Note: the PDK is modified. The flow below ran on IHP SG13G2 with a modified .lib file, in which the cells' delays, pin capacitances and power were randomly rescaled. The results are therefore not those of the original IHP SG13G2. The other PDK files (.lef, .gds, wire RC) are unchanged.

File: config.mk
export PLATFORM = ihp-sg13g2
export DESIGN_NAME = ifetch_stage
export DESIGN_NICKNAME = d
export VERILOG_FILES = /design/src/rtl/ifetch_stage.sv
export SDC_FILE = /design/constraint.sdc
export NUM_CORES = 1
export LEC_CHECK = 0
export ABC_AREA = 1
export BUFFER_PORTS_ARGS = -buffer_cell sg13g2_buf_4
export CORE_ASPECT_RATIO = 0.8
export CORE_MARGIN = 20
export CORE_UTILIZATION = 40
export CTS_CLUSTER_DIAMETER = 150
export DETAILED_ROUTE_END_ITERATION = 7
export LIB_FILES = /design/modified/sg13g2_stdcell_typ_1p20V_25C.lib
export SETUP_SLACK_MARGIN = 0.2
export SYNTH_ARGS = -nofsm -noshare
export SYNTH_HDL_FRONTEND = slang
export SYNTH_SLANG_ARGS = --single-unit
File: constraint.sdc
create_clock -name clk -period 3 [get_ports clk]
set_input_delay 0.6 -clock clk [delete_from_list [all_inputs] [get_ports clk]]
set_output_delay 0.6 -clock clk [all_outputs]
set_load 0.01 [all_outputs]
File: src/rtl/ifetch_stage.sv
// rtl/ifetch_stage.sv - instruction fetch: tagged imem requests, in-order output FIFO, flush discard
// Optional feature macro IFETCH_BYPASS_EN: forward a response straight to decode when the FIFO is empty.
module ifetch_stage #(
    parameter int FIFO_DEPTH = 2,
    parameter int FLUSH_WAIT = 2
) (
    input  logic        clk,
    input  logic        rst,
    input  logic [15:0] pc_in,
    output logic        pc_stall,
    input  logic        flush,
    output logic        imem_req,
    output logic [15:0] imem_addr,
    input  logic        imem_gnt,
    input  logic        imem_rvalid,
    input  logic [15:0] imem_rdata,
    output logic        if_valid,
    output logic [15:0] if_instr,
    output logic [15:0] if_pc,
    input  logic        id_ready
);
    localparam int AW = $clog2(FIFO_DEPTH);
    localparam int CW = AW + 1;
    localparam int WW = $clog2(FLUSH_WAIT + 1);

    typedef enum logic [1:0] {IDLE, RUN, DRAIN} state_t;

    state_t        state_q, state_d;
    logic [WW-1:0] wait_q, wait_d;
    logic [CW-1:0] occ_q, occ_d, out_q, out_d, disc_q, disc_d;
    logic [AW-1:0] f_wr_q, f_wr_d, f_rd_q, f_rd_d, t_wr_q, t_wr_d, t_rd_q, t_rd_d;
    logic [15:0]   f_instr_q [FIFO_DEPTH];
    logic [15:0]   f_pc_q    [FIFO_DEPTH];
    logic [15:0]   tag_q     [FIFO_DEPTH];

    logic credit, issue, rv_acc, rv_keep, push, pop, bypass;

    assign pop = (occ_q != '0) && id_ready;
    // An entry leaving this cycle frees its slot now, so latency-1 memory streams at full rate.
    assign credit = ({1'b0, occ_q} + {1'b0, out_q} - {{CW{1'b0}}, pop}) < (CW+1)'(FIFO_DEPTH);
    assign imem_req  = !rst && (state_q == RUN) && credit && !flush;
    assign imem_addr = pc_in;
    assign issue     = imem_req && imem_gnt;
    assign pc_stall  = !issue;

    assign rv_acc  = imem_rvalid && (out_q != '0);
    assign rv_keep = rv_acc && (disc_q == '0) && !flush;

`ifdef IFETCH_BYPASS_EN
    assign bypass = (occ_q == '0) && rv_keep;
`else
    assign bypass = 1'b0;
`endif

    assign if_valid = (occ_q != '0) || bypass;
    assign if_instr = bypass ? imem_rdata : f_instr_q[f_rd_q];
    assign if_pc    = bypass ? tag_q[t_rd_q] : f_pc_q[f_rd_q];
    assign push     = rv_keep && !(bypass && id_ready) && ((occ_q != CW'(FIFO_DEPTH)) || pop);

    always_comb begin
        occ_d  = occ_q + CW'(push) - CW'(pop);
        f_wr_d = push ? f_wr_q + AW'(1) : f_wr_q;
        f_rd_d = pop ? f_rd_q + AW'(1) : f_rd_q;
        t_wr_d = issue ? t_wr_q + AW'(1) : t_wr_q;
        t_rd_d = rv_acc ? t_rd_q + AW'(1) : t_rd_q;
        out_d  = out_q + CW'(issue) - CW'(rv_acc);
        disc_d = disc_q;
        if (rv_acc && (disc_q != '0))
            disc_d = disc_q - CW'(1);
        // Tag queue survives a flush so the stale responses still retire in order.
        if (flush) begin
            occ_d  = '0;
            f_wr_d = '0;
            f_rd_d = '0;
            disc_d = out_q - CW'(rv_acc);
        end
    end

    always_comb begin
        state_d = state_q;
        wait_d  = wait_q;
        case (state_q)
            IDLE:  state_d = RUN;
            RUN:   state_d = RUN;
            DRAIN: begin
                wait_d = wait_q - WW'(1);
                if (wait_q == WW'(1))
                    state_d = RUN;
            end
            default: state_d = IDLE;
        endcase
        if (flush) begin
            state_d = DRAIN;
            wait_d  = WW'(FLUSH_WAIT);
        end
    end

    always_ff @(posedge clk) begin
        if (rst) begin
            state_q <= IDLE;
            wait_q  <= '0;
            occ_q   <= '0;
            out_q   <= '0;
            disc_q  <= '0;
            f_wr_q  <= '0;
            f_rd_q  <= '0;
            t_wr_q  <= '0;
            t_rd_q  <= '0;
            for (int i = 0; i < FIFO_DEPTH; i++) begin
                f_instr_q[i] <= '0;
                f_pc_q[i]    <= '0;
                tag_q[i]     <= '0;
            end
        end else begin
            state_q <= state_d;
            wait_q  <= wait_d;
            occ_q   <= occ_d;
            out_q   <= out_d;
            disc_q  <= disc_d;
            f_wr_q  <= f_wr_d;
            f_rd_q  <= f_rd_d;
            t_wr_q  <= t_wr_d;
            t_rd_q  <= t_rd_d;
            if (push) begin
                f_instr_q[f_wr_q] <= imem_rdata;
                f_pc_q[f_wr_q]    <= tag_q[t_rd_q];
            end
            if (issue)
                tag_q[t_wr_q] <= pc_in;
        end
    end
endmodule
File: ihp-sg13g2_excerpts/config.mk
# Some lines of ihp-sg13g2/config.mk
# The design's config.mk overrides what is set with ?=.
export DONT_USE_CELLS += \
sg13g2_lgcp_1 \
sg13g2_sighold \
sg13g2_slgcp_1 \
sg13g2_dfrbp_2
export CORE_MARGIN ?= 17.5
export PLACE_DENSITY ?= 0.65
export MIN_ROUTING_LAYER    ?= Metal2
export MAX_ROUTING_LAYER    ?= Metal5
File: ihp-sg13g2_excerpts/tech.lef
# Some lines of ihp-sg13g2/lef/sg13g2_tech.lef
LAYER Metal2
  TYPE ROUTING ;
  DIRECTION VERTICAL ;
  PITCH 0.48 ;
  WIDTH 0.20 ;
END Metal2
LAYER Metal3
  TYPE ROUTING ;
  DIRECTION HORIZONTAL ;
  PITCH 0.42 ;
  WIDTH 0.20 ;
END Metal3
LAYER Metal4
  TYPE ROUTING ;
  DIRECTION VERTICAL ;
  PITCH 0.48 ;
  WIDTH 0.20 ;
END Metal4
LAYER Metal5
  TYPE ROUTING ;
  DIRECTION HORIZONTAL ;
  PITCH 0.42 ;
  WIDTH 0.20 ;
END Metal5
# Some lines of ihp-sg13g2/lef/sg13g2_stdcell.lef
SITE CoreSite
  CLASS CORE ;
  SIZE 0.48 BY 3.78 ;
END CoreSite
File: ihp-sg13g2_excerpts/setRC.tcl
# Some lines of ihp-sg13g2/setRC.tcl
# Resistance in kohm and capacitance in pF, per um of wire. Final timing uses extracted values instead.
set_layer_rc -layer Metal2 -resistance 2.53519E-03 -capacitance 1.69121E-04
set_layer_rc -layer Metal3 -resistance 1.54329E-03 -capacitance 1.82832E-04
set_layer_rc -layer Metal4 -resistance 6.31424E-04 -capacitance 1.66454E-04
set_layer_rc -layer Metal5 -resistance 6.84051E-04 -capacitance 8.57431E-05
set_wire_rc -signal -resistance 2.07259E-03 -capacitance 1.73072E-04
set_wire_rc -clock -resistance 2.48603E-03 -capacitance 1.44812E-04
File: ihp-sg13g2_excerpts/modified/cells.lib
/* modified .lib: these are not the original PDK's values */
/* Excerpt of the modified library that the flow read. It holds, for a selection of cell families,
   the type with the most instances after synthesis (run 1). Some cells of the worst setup path
   after synthesis (run 1) are included. Delay tables are given for some arcs of that path, cut to
   the rows and columns near its slews and loads. Further tables are examples, with their first few
   index points only. Other cells, attributes and tables are omitted. */
/* /design/modified/sg13g2_stdcell_typ_1p20V_25C.lib (modified) */
library (sg13g2_stdcell_typ_1p20V_25C) {
  delay_model : table_lookup;
  capacitive_load_unit (1,pf);
  leakage_power_unit : "1pW";
  time_unit : "1ns";
  voltage_unit : "1V";
  nom_voltage : 1.2;
  power_lut_template (POWER_7x7ds1) {
    variable_1 : input_transition_time;
    variable_2 : total_output_net_capacitance;
  }
  lu_table_template (TIMING_DELAY_7x7ds1) {
    variable_1 : input_net_transition;
    variable_2 : total_output_net_capacitance;
  }
  power_lut_template (passive_POWER_7x1ds1) {
    variable_1 : input_transition_time;
  }
  cell (sg13g2_a21oi_1) {
    area : 9.072;
    cell_leakage_power : 69.831;
    pin (Y) {
      direction : "output";
      function : "!((A1*A2)+B1)";
      timing () {
        related_pin : "A1";
        timing_sense : negative_unate;
        timing_type : combinational;
        cell_rise (TIMING_DELAY_7x7ds1) {
          index_1 ("0.0186, 0.0966, 0.174");
          index_2 ("0.001, 0.0234, 0.039");
          values ( \
            "0.0675507, 0.257332, 0.38698", \
            "0.104613, 0.304073, 0.434331", \
            "0.124901, 0.343371, 0.475286" \
          );
        }
      }
    }
    pin (A1) {
      direction : "input";
      capacitance : 0.0029235;
    }
    pin (A2) {
      direction : "input";
      capacitance : 0.00295801;
    }
    pin (B1) {
      direction : "input";
      capacitance : 0.00279194;
    }
  }
  cell (sg13g2_buf_1) {
    area : 7.2576;
    cell_leakage_power : 94.8726;
    pin (X) {
      direction : "output";
      function : "A";
    }
    pin (A) {
      direction : "input";
      capacitance : 0.00242183;
    }
  }
  cell (sg13g2_buf_16) {
    area : 45.36;
    pin (X) {
      direction : "output";
      function : "A";
      timing () {
        related_pin : "A";
        timing_sense : positive_unate;
        timing_type : combinational;
        cell_rise (TIMING_DELAY_7x7ds1) {
          index_1 ("0.0186, 0.0966, 0.174");
          index_2 ("0.001, 0.3744, 0.624");
          values ( \
            "0.105223, 0.244291, 0.327126", \
            "0.175987, 0.317299, 0.399959", \
            "0.221889, 0.366991, 0.449284" \
          );
        }
      }
    }
    pin (A) {
      direction : "input";
      capacitance : 0.0182434;
    }
  }
  cell (sg13g2_dfrbpq_1) {
    area : 48.9888;
    cell_leakage_power : 510.516;
    pin (Q) {
      direction : "output";
      function : "IQ";
      timing () {
        related_pin : "CLK";
        timing_sense : non_unate;
        timing_type : rising_edge;
        cell_rise (TIMING_DELAY_7x7ds1) {
          index_1 ("0.0186, 0.0966");
          index_2 ("0.001, 0.0234, 0.039");
          values ( \
            "0.229779, 0.325687, 0.389362", \
            "0.285008, 0.381762, 0.445607" \
          );
        }
      }
    }
    pin (CLK) {
      direction : "input";
      capacitance : 0.00216035;
      internal_power () {
        rise_power (passive_POWER_7x1ds1) {
          index_1 ("0.0186, 0.0966, 0.174");
          values ( \
            "0.0110468, 0.0106605, 0.0106869" \
          );
        }
      }
    }
    pin (D) {
      direction : "input";
      capacitance : 0.0011073;
    }
    pin (RESET_B) {
      direction : "input";
      capacitance : 0.00396759;
    }
    ff (IQ,IQN) {
      clear : "RESET_B'";
      clocked_on : "CLK";
      next_state : "D";
    }
  }
  cell (sg13g2_inv_1) {
    area : 5.4432;
    cell_leakage_power : 42.2121;
    pin (Y) {
      direction : "output";
      function : "!(A)";
      timing () {
        related_pin : "A";
        timing_sense : negative_unate;
        timing_type : combinational;
        cell_rise (TIMING_DELAY_7x7ds1) {
          index_1 ("0.0186, 0.0966");
          index_2 ("0.001, 0.0234, 0.039");
          values ( \
            "0.0306414, 0.126496, 0.190924", \
            "0.0593518, 0.189795, 0.25679" \
          );
        }
      }
      internal_power () {
        related_pin : "A";
        rise_power (POWER_7x7ds1) {
          index_1 ("0.0186, 0.0966, 0.174");
          index_2 ("0.001, 0.0234, 0.039");
          values ( \
            "0.00163984, 0.00210873, 0.00210228", \
            "0.00163935, 0.00184772, 0.00193051", \
            "0.00183751, 0.00178756, 0.00183758" \
          );
        }
      }
    }
    pin (A) {
      direction : "input";
      capacitance : 0.0029248;
    }
  }
  cell (sg13g2_nand2_1) {
    area : 7.2576;
    cell_leakage_power : 68.2463;
    pin (Y) {
      direction : "output";
      function : "!(A*B)";
    }
    pin (A) {
      direction : "input";
      capacitance : 0.00222217;
    }
    pin (B) {
      direction : "input";
      capacitance : 0.00229315;
    }
  }
  cell (sg13g2_nand2_2) {
    area : 10.8864;
    pin (Y) {
      direction : "output";
      function : "!(A*B)";
      timing () {
        related_pin : "A";
        timing_sense : negative_unate;
        timing_type : combinational;
        cell_rise (TIMING_DELAY_7x7ds1) {
          index_1 ("0.0186, 0.0966");
          index_2 ("0.001, 0.0468");
          values ( \
            "0.0341428, 0.144777", \
            "0.0650831, 0.216018" \
          );
        }
      }
    }
    pin (A) {
      direction : "input";
      capacitance : 0.00430555;
    }
    pin (B) {
      direction : "input";
      capacitance : 0.00439911;
    }
  }
  cell (sg13g2_nor2_1) {
    area : 7.2576;
    cell_leakage_power : 69.6557;
    pin (Y) {
      direction : "output";
      function : "!(A+B)";
      timing () {
        related_pin : "A";
        timing_sense : negative_unate;
        timing_type : combinational;
        cell_rise (TIMING_DELAY_7x7ds1) {
          index_1 ("0.0186, 0.0966, 0.174");
          index_2 ("0.001, 0.0234, 0.039");
          values ( \
            "0.0843153, 0.347563, 0.528019", \
            "0.131877, 0.41012, 0.591183", \
            "0.157721, 0.464704, 0.648076" \
          );
        }
      }
    }
    pin (A) {
      direction : "input";
      capacitance : 0.00288865;
    }
    pin (B) {
      direction : "input";
      capacitance : 0.00277311;
    }
  }
  cell (sg13g2_o21ai_1) {
    area : 9.072;
    cell_leakage_power : 77.2504;
    pin (Y) {
      direction : "output";
      function : "!((A1+A2)*B1)";
      timing () {
        related_pin : "A2";
        timing_sense : negative_unate;
        timing_type : combinational;
        cell_fall (TIMING_DELAY_7x7ds1) {
          index_1 ("0.0186, 0.0966");
          index_2 ("0.001, 0.0234");
          values ( \
            "0.0428614, 0.145704", \
            "0.0681965, 0.183928" \
          );
        }
      }
      internal_power () {
        related_pin : "B1";
        rise_power (POWER_7x7ds1) {
          index_1 ("0.0186, 0.0966");
          index_2 ("0.001, 0.0234");
          values ( \
            "0.00113925, 0.00148473", \
            "0.00103608, 0.00132595" \
          );
        }
      }
    }
    pin (A1) {
      direction : "input";
      capacitance : 0.00279839;
    }
    pin (A2) {
      direction : "input";
      capacitance : 0.0027727;
    }
    pin (B1) {
      direction : "input";
      capacitance : 0.00266399;
    }
  }
  cell (sg13g2_tiehi) {
    area : 7.2576;
    cell_leakage_power : 34.259;
    pin (L_HI) {
      direction : "output";
      function : "1";
    }
  }
  cell (sg13g2_xnor2_1) {
    area : 14.5152;
    cell_leakage_power : 103.227;
    pin (Y) {
      direction : "output";
      function : "!(A^B)";
      timing () {
        related_pin : "B";
        timing_sense : non_unate;
        timing_type : combinational;
        cell_fall (TIMING_DELAY_7x7ds1) {
          index_1 ("0.0186, 0.0966");
          index_2 ("0.001, 0.0234");
          values ( \
            "0.0646649, 0.212423", \
            "0.104672, 0.269029" \
          );
        }
      }
    }
    pin (A) {
      direction : "input";
      capacitance : 0.00511583;
    }
    pin (B) {
      direction : "input";
      capacitance : 0.00463036;
    }
  }
}
Results with the modified .lib:
# Word-level counts from Yosys, hierarchy flattened
# Memories as Yosys holds them, arrays and structs flattened. A register that Yosys moved wholly into a read port is not among the register bits.
# Index checks and enable logic that the tools add are counted.
dict set report word_totals {
  register_bits 14
  latch_bits 0
  ram_bits 96
  mem_bits_ro 0
  in_bits 38
  out_inout_bits 51
  n_memories 3
}
dict set report op_classes {
  addsub 13
  multipliers 0
  n_div 0
  order_cmp 1
  n_eq_ne 6
  shift 0
  n_mux 30
  bitwise_logic 0
  reduce_logical 26
}
# memory depth word_bits read_ports rd_clocked_by_memory_dff write_ports line
set mem_list {}
lappend mem_list {f_instr_q 2 16 1 1 2 32} ;# logic [15:0] f_instr_q [FIFO_DEPTH];
lappend mem_list {f_pc_q 2 16 1 1 2 33} ;# logic [15:0] f_pc_q [FIFO_DEPTH];
lappend mem_list {tag_q 2 16 1 1 2 34} ;# logic [15:0] tag_q [FIFO_DEPTH];
# op count
set ops {}
lappend ops {{2-to-1 mux 16 bit} 3}
lappend ops {{OR reduction 16 bit} 3}
lappend ops {{2-to-1 mux 1 bit} 20}
lappend ops {{2-to-1 mux 2 bit} 6}
lappend ops {{logical AND 1 bit} 10}
lappend ops {{nonzero test 2 bit} 5}
lappend ops {{subtractor 2 x 1 -> 2 bit} 3}
lappend ops {{adder 1 bit, second input constant} 4}
lappend ops {{adder 2 x 1 -> 2 bit} 2}
lappend ops {{equality test 2 x 1 -> 1 bit, second input constant} 2}
lappend ops {{logical NOT 2 bit} 2}
lappend ops {{!= test 2 bit, second input constant} 2}
lappend ops {{one-hot mux 2 bit (2 select lines)} 1}
lappend ops {{OR reduction 2 bit} 2}
lappend ops {{subtractor 2 x 1 -> 2 bit, second input constant} 2}
lappend ops {{adder 2 x 2 -> 3 bit} 1}
lappend ops {{logical NOT 1 bit} 3}
lappend ops {{< comparator 3 x 2 -> 1 bit, second input constant} 1}
lappend ops {{!= test 3 bit, second input constant} 1}
lappend ops {{subtractor 3 x 1 -> 3 bit} 1}
lappend ops {{equality test 2 bit, second input constant} 1}
lappend ops {{logical OR 1 bit} 1}

# Depth between registers and ports, before layout
# Gate-level depths: netlist (run 1).
dict set report depth {
  ltp_word 12
  depth_mapped 12
  depth_no_buf 9
}

# Least setup slack after synthesis (run 1)
# No wires, ideal clock.
dict set report synth_path {
  path_type {input port to flip-flop}
  startpoint {input port id_ready}
  endpoint {memory tag_q[1][0]}
  arrival_ns 2.264
  t_required_ns 2.820
  path_slack_ns 0.556
  cell_stages 12
  n_path_buf 4
  cell_sequence {o21ai_1 > buf_4 > xnor2_1 > o21ai_1 > nand2_1 > nand2_2 > nand3_1 > buf_4 > o21ai_1 > buf_8 > buf_16 > o21ai_1}
}
# element line
set synth_lines {}
lappend synth_lines {{start: declaration} 20} ;# input logic id_ready
lappend synth_lines {{end: declaration} 34}

# Final worst setup path (run 1)
dict set report layout_path {
  startpoint {register occ_q[0]}
  endpoint {output port pc_stall}
}
dict set report layout_via {
  elab_chain_len 8
  elab_cells_between_ends 9
  classes_between {add/sub (2); order compare (1); reduce/logical (6)}
}
# element line
set layout_lines {}
lappend layout_lines {{start: declaration} 30} ;# logic [CW-1:0] occ_q, occ_d, out_q, out_d, disc_q, disc_d;
lappend layout_lines {{start signal: assignment} 102} ;# occ_q <= '0;
lappend layout_lines {{start signal: assignment} 117} ;# occ_q <= occ_d;
lappend layout_lines {{parallel branches: the longest is 2 deep, another holds adder 2 x 2 -> 3 bit} --}
lappend layout_lines {{subtractor 3 x 1 -> 3 bit (*)} 40} ;# assign credit = ({1'b0, occ_q} + {1'b0, out_q} - {{CW{1'b0}}, pop}) < (CW+1)'(FIFO_DEPTH);
lappend layout_lines {{< comparator 3 x 2 -> 1 bit (*)} 40}
lappend layout_lines {{logical AND 1 bit (*) (2 in a row)} 41} ;# assign imem_req = !rst && (state_q == RUN) && credit && !flush;
lappend layout_lines {{logical AND 1 bit (*)} 43} ;# assign issue = imem_req && imem_gnt;
lappend layout_lines {{logical NOT 1 bit (*)} 44} ;# assign pc_stall = !issue;
lappend layout_lines {{end: declaration} 10} ;# output logic pc_stall,
# Every way passes the cells marked *.

# The excerpt's cells in the synthesized netlist (run 1)
# cell count total_area_um2
set synth_cell_usage {}
lappend synth_cell_usage {o21ai_1 133 1206.6}
lappend synth_cell_usage {dfrbpq_1 112 5486.7}
lappend synth_cell_usage {inv_1 99 538.9}
lappend synth_cell_usage {nand2_1 46 333.8}
lappend synth_cell_usage {a21oi_1 44 399.2}
lappend synth_cell_usage {nor2_1 37 268.5}
lappend synth_cell_usage {buf_1 35 254.0}
lappend synth_cell_usage {xnor2_1 7 101.6}
lappend synth_cell_usage {buf_16 2 90.7}
lappend synth_cell_usage {nand2_2 1 10.9}
lappend synth_cell_usage {tiehi 1 7.3}
lappend synth_cell_usage {{other types (13)} 124 1351.7}
lappend synth_cell_usage {{all cells} 641 10050.0}

# Worst setup path after synthesis (run 1), arc by arc
# No wires, ideal clock.
dict set report synth_launch {
  path_type {input port to flip-flop}
  port_arrival_ns 0.6000
}
# cell arc edge_in_out in_slew_ns load_cap_pF arc_delay_ns t_out_ns
set synth_path_arcs {}
lappend synth_path_arcs {o21ai_1 {B1 -> Y} {fall -> rise} 0.0000 0.0041 0.0335 0.6335}
lappend synth_path_arcs {buf_4 {A -> X} {rise -> rise} 0.0901 0.0201 0.2348 0.8683}
lappend synth_path_arcs {xnor2_1 {B -> Y} {rise -> fall} 0.0750 0.0026 0.1051 0.9734}
lappend synth_path_arcs {o21ai_1 {A2 -> Y} {fall -> rise} 0.0638 0.0080 0.1371 1.1105}
lappend synth_path_arcs {nand2_1 {B -> Y} {rise -> fall} 0.1296 0.0042 0.1370 1.2475}
lappend synth_path_arcs {nand2_2 {A -> Y} {fall -> rise} 0.0820 0.0022 0.0632 1.3107}
lappend synth_path_arcs {nand3_1 {A -> Y} {rise -> fall} 0.0588 0.0038 0.1249 1.4356}
lappend synth_path_arcs {buf_4 {A -> X} {fall -> fall} 0.1076 0.0267 0.2284 1.6640}
lappend synth_path_arcs {o21ai_1 {A2 -> Y} {fall -> rise} 0.0710 0.0093 0.1509 1.8149}
lappend synth_path_arcs {buf_8 {A -> X} {rise -> rise} 0.1441 0.0390 0.2333 2.0482}
lappend synth_path_arcs {buf_16 {A -> X} {rise -> rise} 0.0717 0.0293 0.1640 2.2122}
lappend synth_path_arcs {o21ai_1 {A2 -> Y} {rise -> fall} 0.0446 0.0011 0.0519 2.2641}
dict set report synth_capture {
  arrival_ns 2.2641
  t_required_ns 2.8200
  path_slack_ns 0.5558
}

Results with the modified .lib:
==> results_dict.tcl, run 1 <==
set metrics [dict create \
    outcome "finished with violations" \
    violations "max-fanout violations, negative setup slack" \
    vias 4588 \
    drc 0 \
    swShare_pct 14.9 \
    nWellTaps 0 \
    timing.final.max_slew_violations 0 \
    gp_congestion 0.515 \
    min_path_type "input pin to flip-flop" \
    die-area_um2 39500 \
    layoutNonFillerInstCount 878 \
    comb_power_share_pct 3.3 \
    worst_pin_slew_ns 0.347 \
    path_clk_slew_ns 0.07 \
    dr_wl_metal3_mm 8.30 \
    critPathMaxFanout 5 \
    start_util_pct 41.8 \
    num_rows 36 \
    postPlaceCellArea_um2 12000 \
    clkLatencyLatePin_ns 0.64 \
    yosys.area.top_type_share_pct 54.6 \
    dp_hpwl_mm 15.6 \
    rr_startpoint "occ_q[0]$_SDFF_PP0_" \
    die_x_um 217 \
    use_metal3_pct 10.4 \
    ir_drop_uv 2780 \
    cts-root-buf "buf_8" \
    final_area_um2 13000 \
    hold_violations 0 \
    period_share_pct 103 \
    rsz0062_at_grt "yes" \
    fin_hold_ws_ns 0.223 \
    endpoint_kind "output pin" \
    wl_per_cell_um 22.2 \
    wl_metal2_mm 10.9 \
    htreeDepth 4 \
    grtUsageTotal_pct 6.63 \
    antenna_found_initial 0 \
    nFillCells 1365 \
    top_usage_layer "Metal2" \
    cts_tree "done" \
    clk_path_buf_depth 2 \
    viasPerCell 5.23 \
    setup-tns-final_ns -0.0937 \
    syn_inst 641 \
    pwr-share-clk_pct 29.2 \
    final_common_cell "o21ai_1" \
    max_cap_viol_count 0 \
    worst_ep_required_time_ns 2.40 \
    ys_warn_count 1 \
    synth_seq_area_share_pct 54.6 \
    rr_endpoint "t_wr_q$_SDFFE_PP0P_" \
    grt_pass1_vias 4743 \
    grt_max_degree 17 \
    cp-start-kind "flip-flop" \
    first_pass_iters 4 \
    dp_slack_ns -0.0498 \
    netlist_area_um2 10000 \
    ant_nets 0 \
    grt_pass1_wl_mm 30.4 \
    power.density_nw_per_um2 228 \
    dp_cells 849 \
    p_leak_nw 496 \
    finish.net_count 918 \
    wirelength_mm 19.5 \
    drv_fanout 1 \
    whs_endpoint "f_instr_q[1][9]$_SDFFCE_PN0P_" \
    period_minus_slack_ns 3.09 \
    fp.coreArea_um2 24000 \
    reg2regPathDepth 10 \
    final_cell_mix "o21ai_1, tiehi, dfrbpq_1" \
    power_frac_seq_pct 67.5 \
    postCtsHoldBufs 0 \
    synth.distinct_cells 24 \
    max_freq_mhz 323 \
    r2r_slack_ns 0.12 \
    fin_skew_ns 0.00420 \
    switching_power_uw 444 \
    port_buffers 88 \
    io_pins 89 \
    yosys.area.top_type "dfrbpq_1" \
    worst_slack_ns -0.0937 \
    die_h_um 182 \
    arrival_ns 2.49 \
    metal2_usage_pct 16.8 \
    cts.sinks 112 \
    worstSetupPathType "flip-flop to output pin" \
    hold_depth 3 \
    drive_gt1_share_pct 16.9 \
    internal_power_mw 2.53 \
    slew_headroom_pct 86.2 \
    antenna_cells 0 \
    grt_overflow_total 0 \
    yosys-top-cells-area "dfrbpq_1, o21ai_1, inv_1, a21oi_1, nand3_1" \
    drt_iter0_drc 179 \
    seqCellArea_um2 5490 \
    multi_input_area_um2 3270 \
    setup_viol 1 \
    cts_buffers 17 \
    dr_wl_metal4_um 312 \
    hold_start "imem_rdata[9]" \
    synthToLayoutAreaGrowth_pct 29.7 \
    use_metal4_pct 0 \
    synth_seq_cells 112 \
    syn_avg_cell_area_um2 15.7 \
]
[synth_stat cells, drive strengths merged]
| master | n |
|---|---|
| nand2 | 47 |
| dfrbpq | 112 |
| a21oi | 45 |
| nand2b | 17 |
| nand3b | 1 |
| nor2 | 38 |
| nor3 | 1 |
| nor2b | 2 |
| nand3 | 39 |
| buf | 63 |
| o21ai | 133 |
| inv | 103 |
| nand4 | 32 |
| xnor2 | 7 |
| tiehi | 1 |
[final cells by class]
cell class	instances	share of cell area, %
sequential	112	42.1
inverter	103	4.37
tie	112	6.24
clock buffer	17	5.75
timing repair buffer	172	16.4
multi-input combinational	362	25.1
[sequential cells by signal, indices dropped and copies added (netlist names), named ones only]
| name | cells |
|---|---|
| f_rd_q | 1 |
| occ_q | 2 |
| t_rd_q | 1 |
| wait_q | 2 |
| f_pc_q | 32 |
| disc_q | 2 |
| f_instr_q | 32 |
| out_q | 2 |
| f_wr_q | 1 |
| t_wr_q | 1 |
| tag_q | 32 |
| state_q | 2 |
[stage by stage]
step	util, %	power, mW
2_1_floorplan	-	2.11
3_3_place_gp	50.0	2.14
3_5_place_dp	50.0	2.14
4_1_cts	53.4	3.00
5_1_grt	54.2	3.06
6_report	54.2	2.98
[metal layers]
| metal | part of all wire, % | vias to the layer above |
|---|---|---|
| Metal1 | - | 2526 |
| Metal2 | 56 | 1994 |
| Metal3 | 43 | 68 |
| Metal4 | 1.6 | 0 |
| Metal5 | 0 | - |
[worst max-delay path: stages, from the launching register on]
cell and delay, ns:
dfrbpq_2 0.30, o21ai_1 0.28, xnor2_1 0.26, o21ai_1 0.17
a21oi_2 0.14, nand3_1 0.38, buf_4 0.32
[kinds of logic after synthesis]
kind of cell              after synthesis  synth area share, %
buffers and inverters                 166                 13.0
DFF                                   112                 54.6
AOI/OAI and AO/OA                     178                 16.1
and+or+nand+nor                       177                 15.2
xor gates and xnor gates                7                 1.01
other                                   1               0.0722
[power groups by stage]
stage | Combinational [mW] | Sequential (mW) | Clock, mW
final | 0.0982 | 2.01 | 0.868
after detailed placement | 0.0914 | 2.05 | 0
after global placement | 0.0894 | 2.05 | 0
after CTS | 0.0924 | 2.01 | 0.899
after global routing | 0.111 | 2.01 | 0.947
after floorplan | 0.0543 | 2.05 | 0
[how the worst max path moves through the flow]
stage,startpoint,end,slack [ns],cells past startpoint
final,occ_q[0]$_SDFF_PP0_,pc_stall,-0.09,6
after detailed placement,id_ready,tag_q[1][3]$_SDFFCE_PN0P_,-0.05,12
after global placement,id_ready,tag_q[0][5]$_SDFFCE_PN0P_,0.14,12
after floorplan,id_ready,tag_q[1][0]$_SDFFCE_PN0P_,0.56,12
after CTS,occ_q[1]$_SDFF_PP0_,pc_stall,-0.10,7
after global routing,occ_q[0]$_SDFF_PP0_,pc_stall,-0.31,6
[timing repair]
item / 4_1_cts / 5_1_grt
pin swaps: 4 / 5
gates resized for setup: 10 / 29
setup endpoints to repair: 23 / 57
setup buffers: 3 / 9
(Power assumes the default switching activity.)
==> run 2: changes to the inputs <==
BUFFER_PORTS_ARGS = unset   (was -buffer_cell sg13g2_buf_4)
DONT_BUFFER_PORTS = 1   (was unset)
Results with the modified .lib:
==> results_dict.tcl, run 2 (same netlist as run 1, synthesis figures left out) <==
set metrics [dict create \
    drv_fanout 1 \
    die_h_um 182 \
    period_minus_slack_ns 3.18 \
    crit_chain "o21ai_1, buf_1, buf_1, buf_1, buf_1, buf_1, buf_1, buf_1, buf_1, buf_1, buf_1, buf_2, inv_4, o21ai_1, nand2_2, xnor2_1, nor2_1" \
    wirelength_mm 19.1 \
    cp_slowest_cell "dfrbpq_2" \
    antenna_cells 0 \
    period_share_pct 106 \
    postPlaceCellArea_um2 10600 \
    final_area_um2 11800 \
    fin_skew_ns 0.00937 \
    drt_iter0_drc 246 \
    swShare_pct 14.6 \
    slew_headroom_pct 86.2 \
    drive_gt1_share_pct 8.05 \
    arrival_ns 3.63 \
    power_mw 2.94 \
    power.density_nw_per_um2 250 \
    min_path_type "input pin to flip-flop" \
    max_freq_mhz 314 \
    max_cap_viol_count 0 \
    setup_viol 4 \
    clk_path_buf_depth 2 \
    hold_violations 0 \
    grtUsageTotal_pct 6.52 \
    port_buffers 0 \
    final_cell_mix "o21ai_1, tiehi, dfrbpq_1" \
    crit_top_cell "buf_1" \
    p_leak_nw 520 \
    grt_max_degree 34 \
    grt_overflow_total 0 \
    grt_pass1_wl_mm 29.4 \
    die_x_um 217 \
    layoutNonFillerInstCount 795 \
    wl_per_cell_um 24.1 \
    cts-root-buf "buf_8" \
    nFillCells 1418 \
    critPathMaxFanout 4 \
    synthToLayoutAreaGrowth_pct 17.0 \
    clkLatencyLatePin_ns 0.65 \
    cp-start-kind "flip-flop" \
    power_frac_seq_pct 68.2 \
    setup-tns-final_ns -0.432 \
    first_pass_iters 4 \
    cts_buffers 17 \
    fp.coreArea_um2 24000 \
    cts_tree "done" \
    path_buf_inv 12 \
    die-area_um2 39500 \
    finish.net_count 835 \
    slowest_delay_ns 0.30 \
    gp_congestion 0.507 \
    final_common_cell "o21ai_1" \
    internal_power_mw 2.51 \
    ant_nets 0 \
    worst_pin_slew_ns 0.345 \
    grt_pass1_vias 4487 \
    worst_ep_required_time_ns 3.45 \
    comb_power_share_pct 2.0 \
    vias 4388 \
    htreeDepth 4 \
    rsz0062_at_grt "yes" \
    num_rows 36 \
    dp_cells 750 \
    timing.final.max_slew_violations 0 \
    reg.largest.list "f_instr_q x32, f_pc_q x32, tag_q x32" \
    pwr-share-clk_pct 29.7 \
    worst_slack_ns -0.182 \
    drc 0 \
    viasPerCell 5.52 \
    path_clk_slew_ns 0.07 \
    dp_hpwl_mm 14.6 \
    violations "max-fanout violations, negative setup slack" \
    dp_slack_ns -0.323 \
    cts.sinks 112 \
    worstSetupPathType "flip-flop to flip-flop" \
    endpoint_kind "flip-flop" \
    switching_power_uw 431 \
    path_delay_family "buffers and inverters" \
    nWellTaps 0 \
    antenna_found_initial 0 \
    ir_drop_uv 6280 \
    io_pins 89 \
    fin_hold_ws_ns 0.0889 \
    outcome "finished with violations" \
    start_util_pct 41.8 \
    fin_util_pct 48.9 \
]
==> run 2: changes by cell type in the layout (fill, tap and decap cells not counted), sizes merged <==
cell,before,now
dlygate4sd3,0,2
buf,189,104
==> run 2: final cells by class <==
cell class | instances | area [µm²] | area share (%)
clock buffer | 17 | 749 | 6.37
inverter | 103 | 582 | 4.95
multi-input combinational | 362 | 3270 | 27.8
sequential | 112 | 5490 | 46.7
tie | 112 | 813 | 6.91
timing repair buffer | 89 | 851 | 7.24
==> run 2: final timing paths <==
check / startpoint / to / slack (ns) / cells after the start
worst min-delay path: imem_rdata[11] / f_instr_q[1][11]$_SDFFCE_PN0P_ / 0.09 / 2
worst max-delay path: occ_q[0]$_SDFF_PP0_ / occ_q[1]$_SDFF_PP0_ / -0.18 / 17
worst min register to register: tag_q[1][12]$_SDFFCE_PN0P_ / tag_q[1][12]$_SDFFCE_PN0P_ / 0.44 / 2
worst max register to register: occ_q[0]$_SDFF_PP0_ / occ_q[1]$_SDFF_PP0_ / -0.18 / 17
==> run 2: power groups by stage <==
stage | registers, mW | logic [mW] | clock network (mW)
CTS | 2.01 | 0.0537 | 0.905
global placement | 2.05 | 0.0503 | 0
finish | 2.01 | 0.0595 | 0.876
detailed placement | 2.05 | 0.0519 | 0
floorplan | 2.05 | 0.0543 | 0
global route | 2.01 | 0.0686 | 0.958
==> run 2: worst reg2reg max path, stage by stage (launching register included) <==
cell and delay (ns):
dfrbpq_2 0.30, o21ai_1 0.21, buf_1 0.24, buf_1 0.16, buf_1 0.14, buf_1 0.14
buf_1 0.15, buf_1 0.15, buf_1 0.16, buf_1 0.15, buf_1 0.14, buf_1 0.16
buf_2 0.21, inv_4 0.06, o21ai_1 0.18, nand2_2 0.14, xnor2_1 0.18, nor2_1 0.13
==> run 2: layer usage <==
metal | wire (µm) | track usage [%] | up-vias
Metal5 | 0 | 0 | -
Metal4 | 449 | 0.0783 | 0
Metal3 | 8310 | 10.4 | 84
Metal2 | 10400 | 16.2 | 1946
Metal1 | - | - | 2358
==> run 2: repair_timing <==
action | CTS | global route
hold endpoints to repair | 1 | 1
setup buffers | 15 | 12
cloned | 0 | 0
pin swaps | 5 | 4
resized for setup | 12 | 29
hold buffers | 1 | 1
endpoints found under the setup margin | 28 | 94
==> run 3: changes to the inputs <==
CORE_UTILIZATION = 50   (was 40)
MAX_ROUTING_LAYER = Metal4   (was unset)
PLACE_DENSITY = 0.68   (was unset)
Results with the modified .lib:
==> results_dict.tcl, run 3 (same netlist as run 1, synthesis figures left out) <==
set metrics [dict create \
    p_leak_nw 342 \
    nWellTaps 0 \
    path_clk_slew_ns 0.07 \
    final_cell_mix "o21ai_1, tiehi, dfrbpq_1" \
    dp_cells 750 \
    worst_pin_slew_ns 0.372 \
    grt_pass1_wl_mm 29.6 \
    die-area_um2 33100 \
    ir_drop_uv 8070 \
    rr_startpoint "occ_q[0]$_SDFF_PP0_" \
    outcome "finished with violations" \
    drt_iter0_drc 170 \
    worstSetupPathType "flip-flop to output pin" \
    postPlaceCellArea_um2 10600 \
    setup-tns-final_ns -0.303 \
    rsz0062_at_grt "yes" \
    wl_per_cell_um 23.5 \
    worst_slack_ns -0.0846 \
    max_cap_viol_count 0 \
    ant_nets 0 \
    hold_start "imem_rdata[13]" \
    cts_buffers 17 \
    slew_headroom_pct 85.2 \
    antenna_cells 0 \
    viasPerCell 5.53 \
    cts-root-buf "buf_8" \
    grt_pass1_vias 4501 \
    grtUsageTotal_pct 10.7 \
    fin_util_pct 61.5 \
    synthToLayoutAreaGrowth_pct 16.8 \
    grt_max_degree 34 \
    drc 0 \
    arrival_ns 2.48 \
    cts.sinks 112 \
    drive_gt1_share_pct 7.04 \
    critPathLaunch "occ_q[0]$_SDFF_PP0_" \
    final_common_cell "o21ai_1" \
    htreeDepth 4 \
    reg.largest.list "f_instr_q x32, f_pc_q x32, tag_q x32" \
    violations "max-fanout violations, negative setup slack" \
    path_buf_inv 2 \
    start_util_pct 52.6 \
    slowest_delay_ns 0.33 \
    num_rows 32 \
    max_freq_mhz 324 \
    gp_congestion 0.634 \
    path_delay_family "buffers and inverters" \
    cp_slowest_cell "buf_2" \
    layoutNonFillerInstCount 796 \
    fin_skew_ns 0.00813 \
    port_buffers 0 \
    finish.net_count 836 \
    fin_hold_ws_ns 0.0917 \
    cp-start-kind "flip-flop" \
    die_x_um 199 \
    critPathMaxFanout 4 \
    dp_hpwl_mm 14.3 \
    first_pass_iters 6 \
    period_minus_slack_ns 3.08 \
    vias 4399 \
    fp.coreArea_um2 19100 \
    min_path_type "input pin to flip-flop" \
    power.density_nw_per_um2 250 \
    final_area_um2 11700 \
    hold_violations 0 \
    period_share_pct 103 \
    clkLatencyLatePin_ns 0.64 \
    setup_viol 15 \
    endpoint_kind "output pin" \
    grt_overflow_total 0 \
    drv_fanout 1 \
    wirelength_mm 18.7 \
    cts_tree "done" \
    die_h_um 167 \
    clk_path_buf_depth 2 \
    io_pins 89 \
    crit_chain "o21ai_1, buf_2, xnor2_1, o21ai_1, nand2_2, nand2_2, nand3_1, buf_2" \
    timing.final.max_slew_violations 0 \
    antenna_found_initial 0 \
    worst_ep_required_time_ns 2.40 \
]
-- run 3: cell types whose count changed in the layout (fill, tap and decap cells not counted) --
cell,previous run,this run
inv_4,3,2
nand2_2,4,5
nand2_1,43,42
buf_16,17,16
buf_4,2,0
buf_1,58,66
buf_8,7,10
buf_2,20,13
dfrbpq_2,3,1
inv_2,3,4
dfrbpq_1,109,111
-- run 3: layer usage --
metal   wire (µm)  up-vias  GRT usage (%)
Metal5          0        -              -
Metal4        273        0         0.0133
Metal3       7790       72           12.1
Metal2      10600     1954           19.6
Metal1          -     2373              -
-- run 3: layout make-up --
cell class,instances,area (µm²)
sequential,112,5490
multi-input combinational,362,3270
clock buffer,17,749
inverter,103,579
timing repair buffer,90,842
fill,997,7360
tie,112,813
-- run 3: report_power, final --
| group | internal, mW | total (mW) | switching, mW |
|---|---|---|---|
| Sequential | 2.01 | 2.01 | 0.00313 |
| Combinational | 0.0140 | 0.0585 | 0.0444 |
| Clock | 0.491 | 0.872 | 0.381 |
| Total | 2.51 | 2.94 | 0.429 |
-- run 3: worst paths after layout --
check,cells past startpoint,slack (ns),end
min reg2reg,2,0.44,tag_q[0][3]$_SDFFCE_PN0P_
max,8,-0.08,pc_stall
min,2,0.09,f_instr_q[1][13]$_SDFFCE_PN0P_
max reg2reg,17,-0.08,occ_q[1]$_SDFF_PP0_
-- run 3: stage by stage --
| step | total power, mW | setup slack [ns] |
|---|---|---|
| 2_1_floorplan | 2.11 | 0.556 |
| 3_3_place_gp | 2.10 | 0.290 |
| 3_5_place_dp | 2.10 | 0.113 |
| 4_1_cts | 2.96 | -0.0885 |
| 5_1_grt | 3.02 | -0.313 |
| 6_report | 2.94 | -0.0846 |
-- run 3: what timing repair did --
| action | 4_1_cts | 5_1_grt |
|---|---|---|
| hold endpoints to repair | 1 | 1 |
| setup endpoints to repair | 12 | 99 |
| hold buffers | 1 | 1 |
| gates resized for setup | 16 | 22 |
| pin swaps | 7 | 10 |
| setup buffers | 16 | 11 |
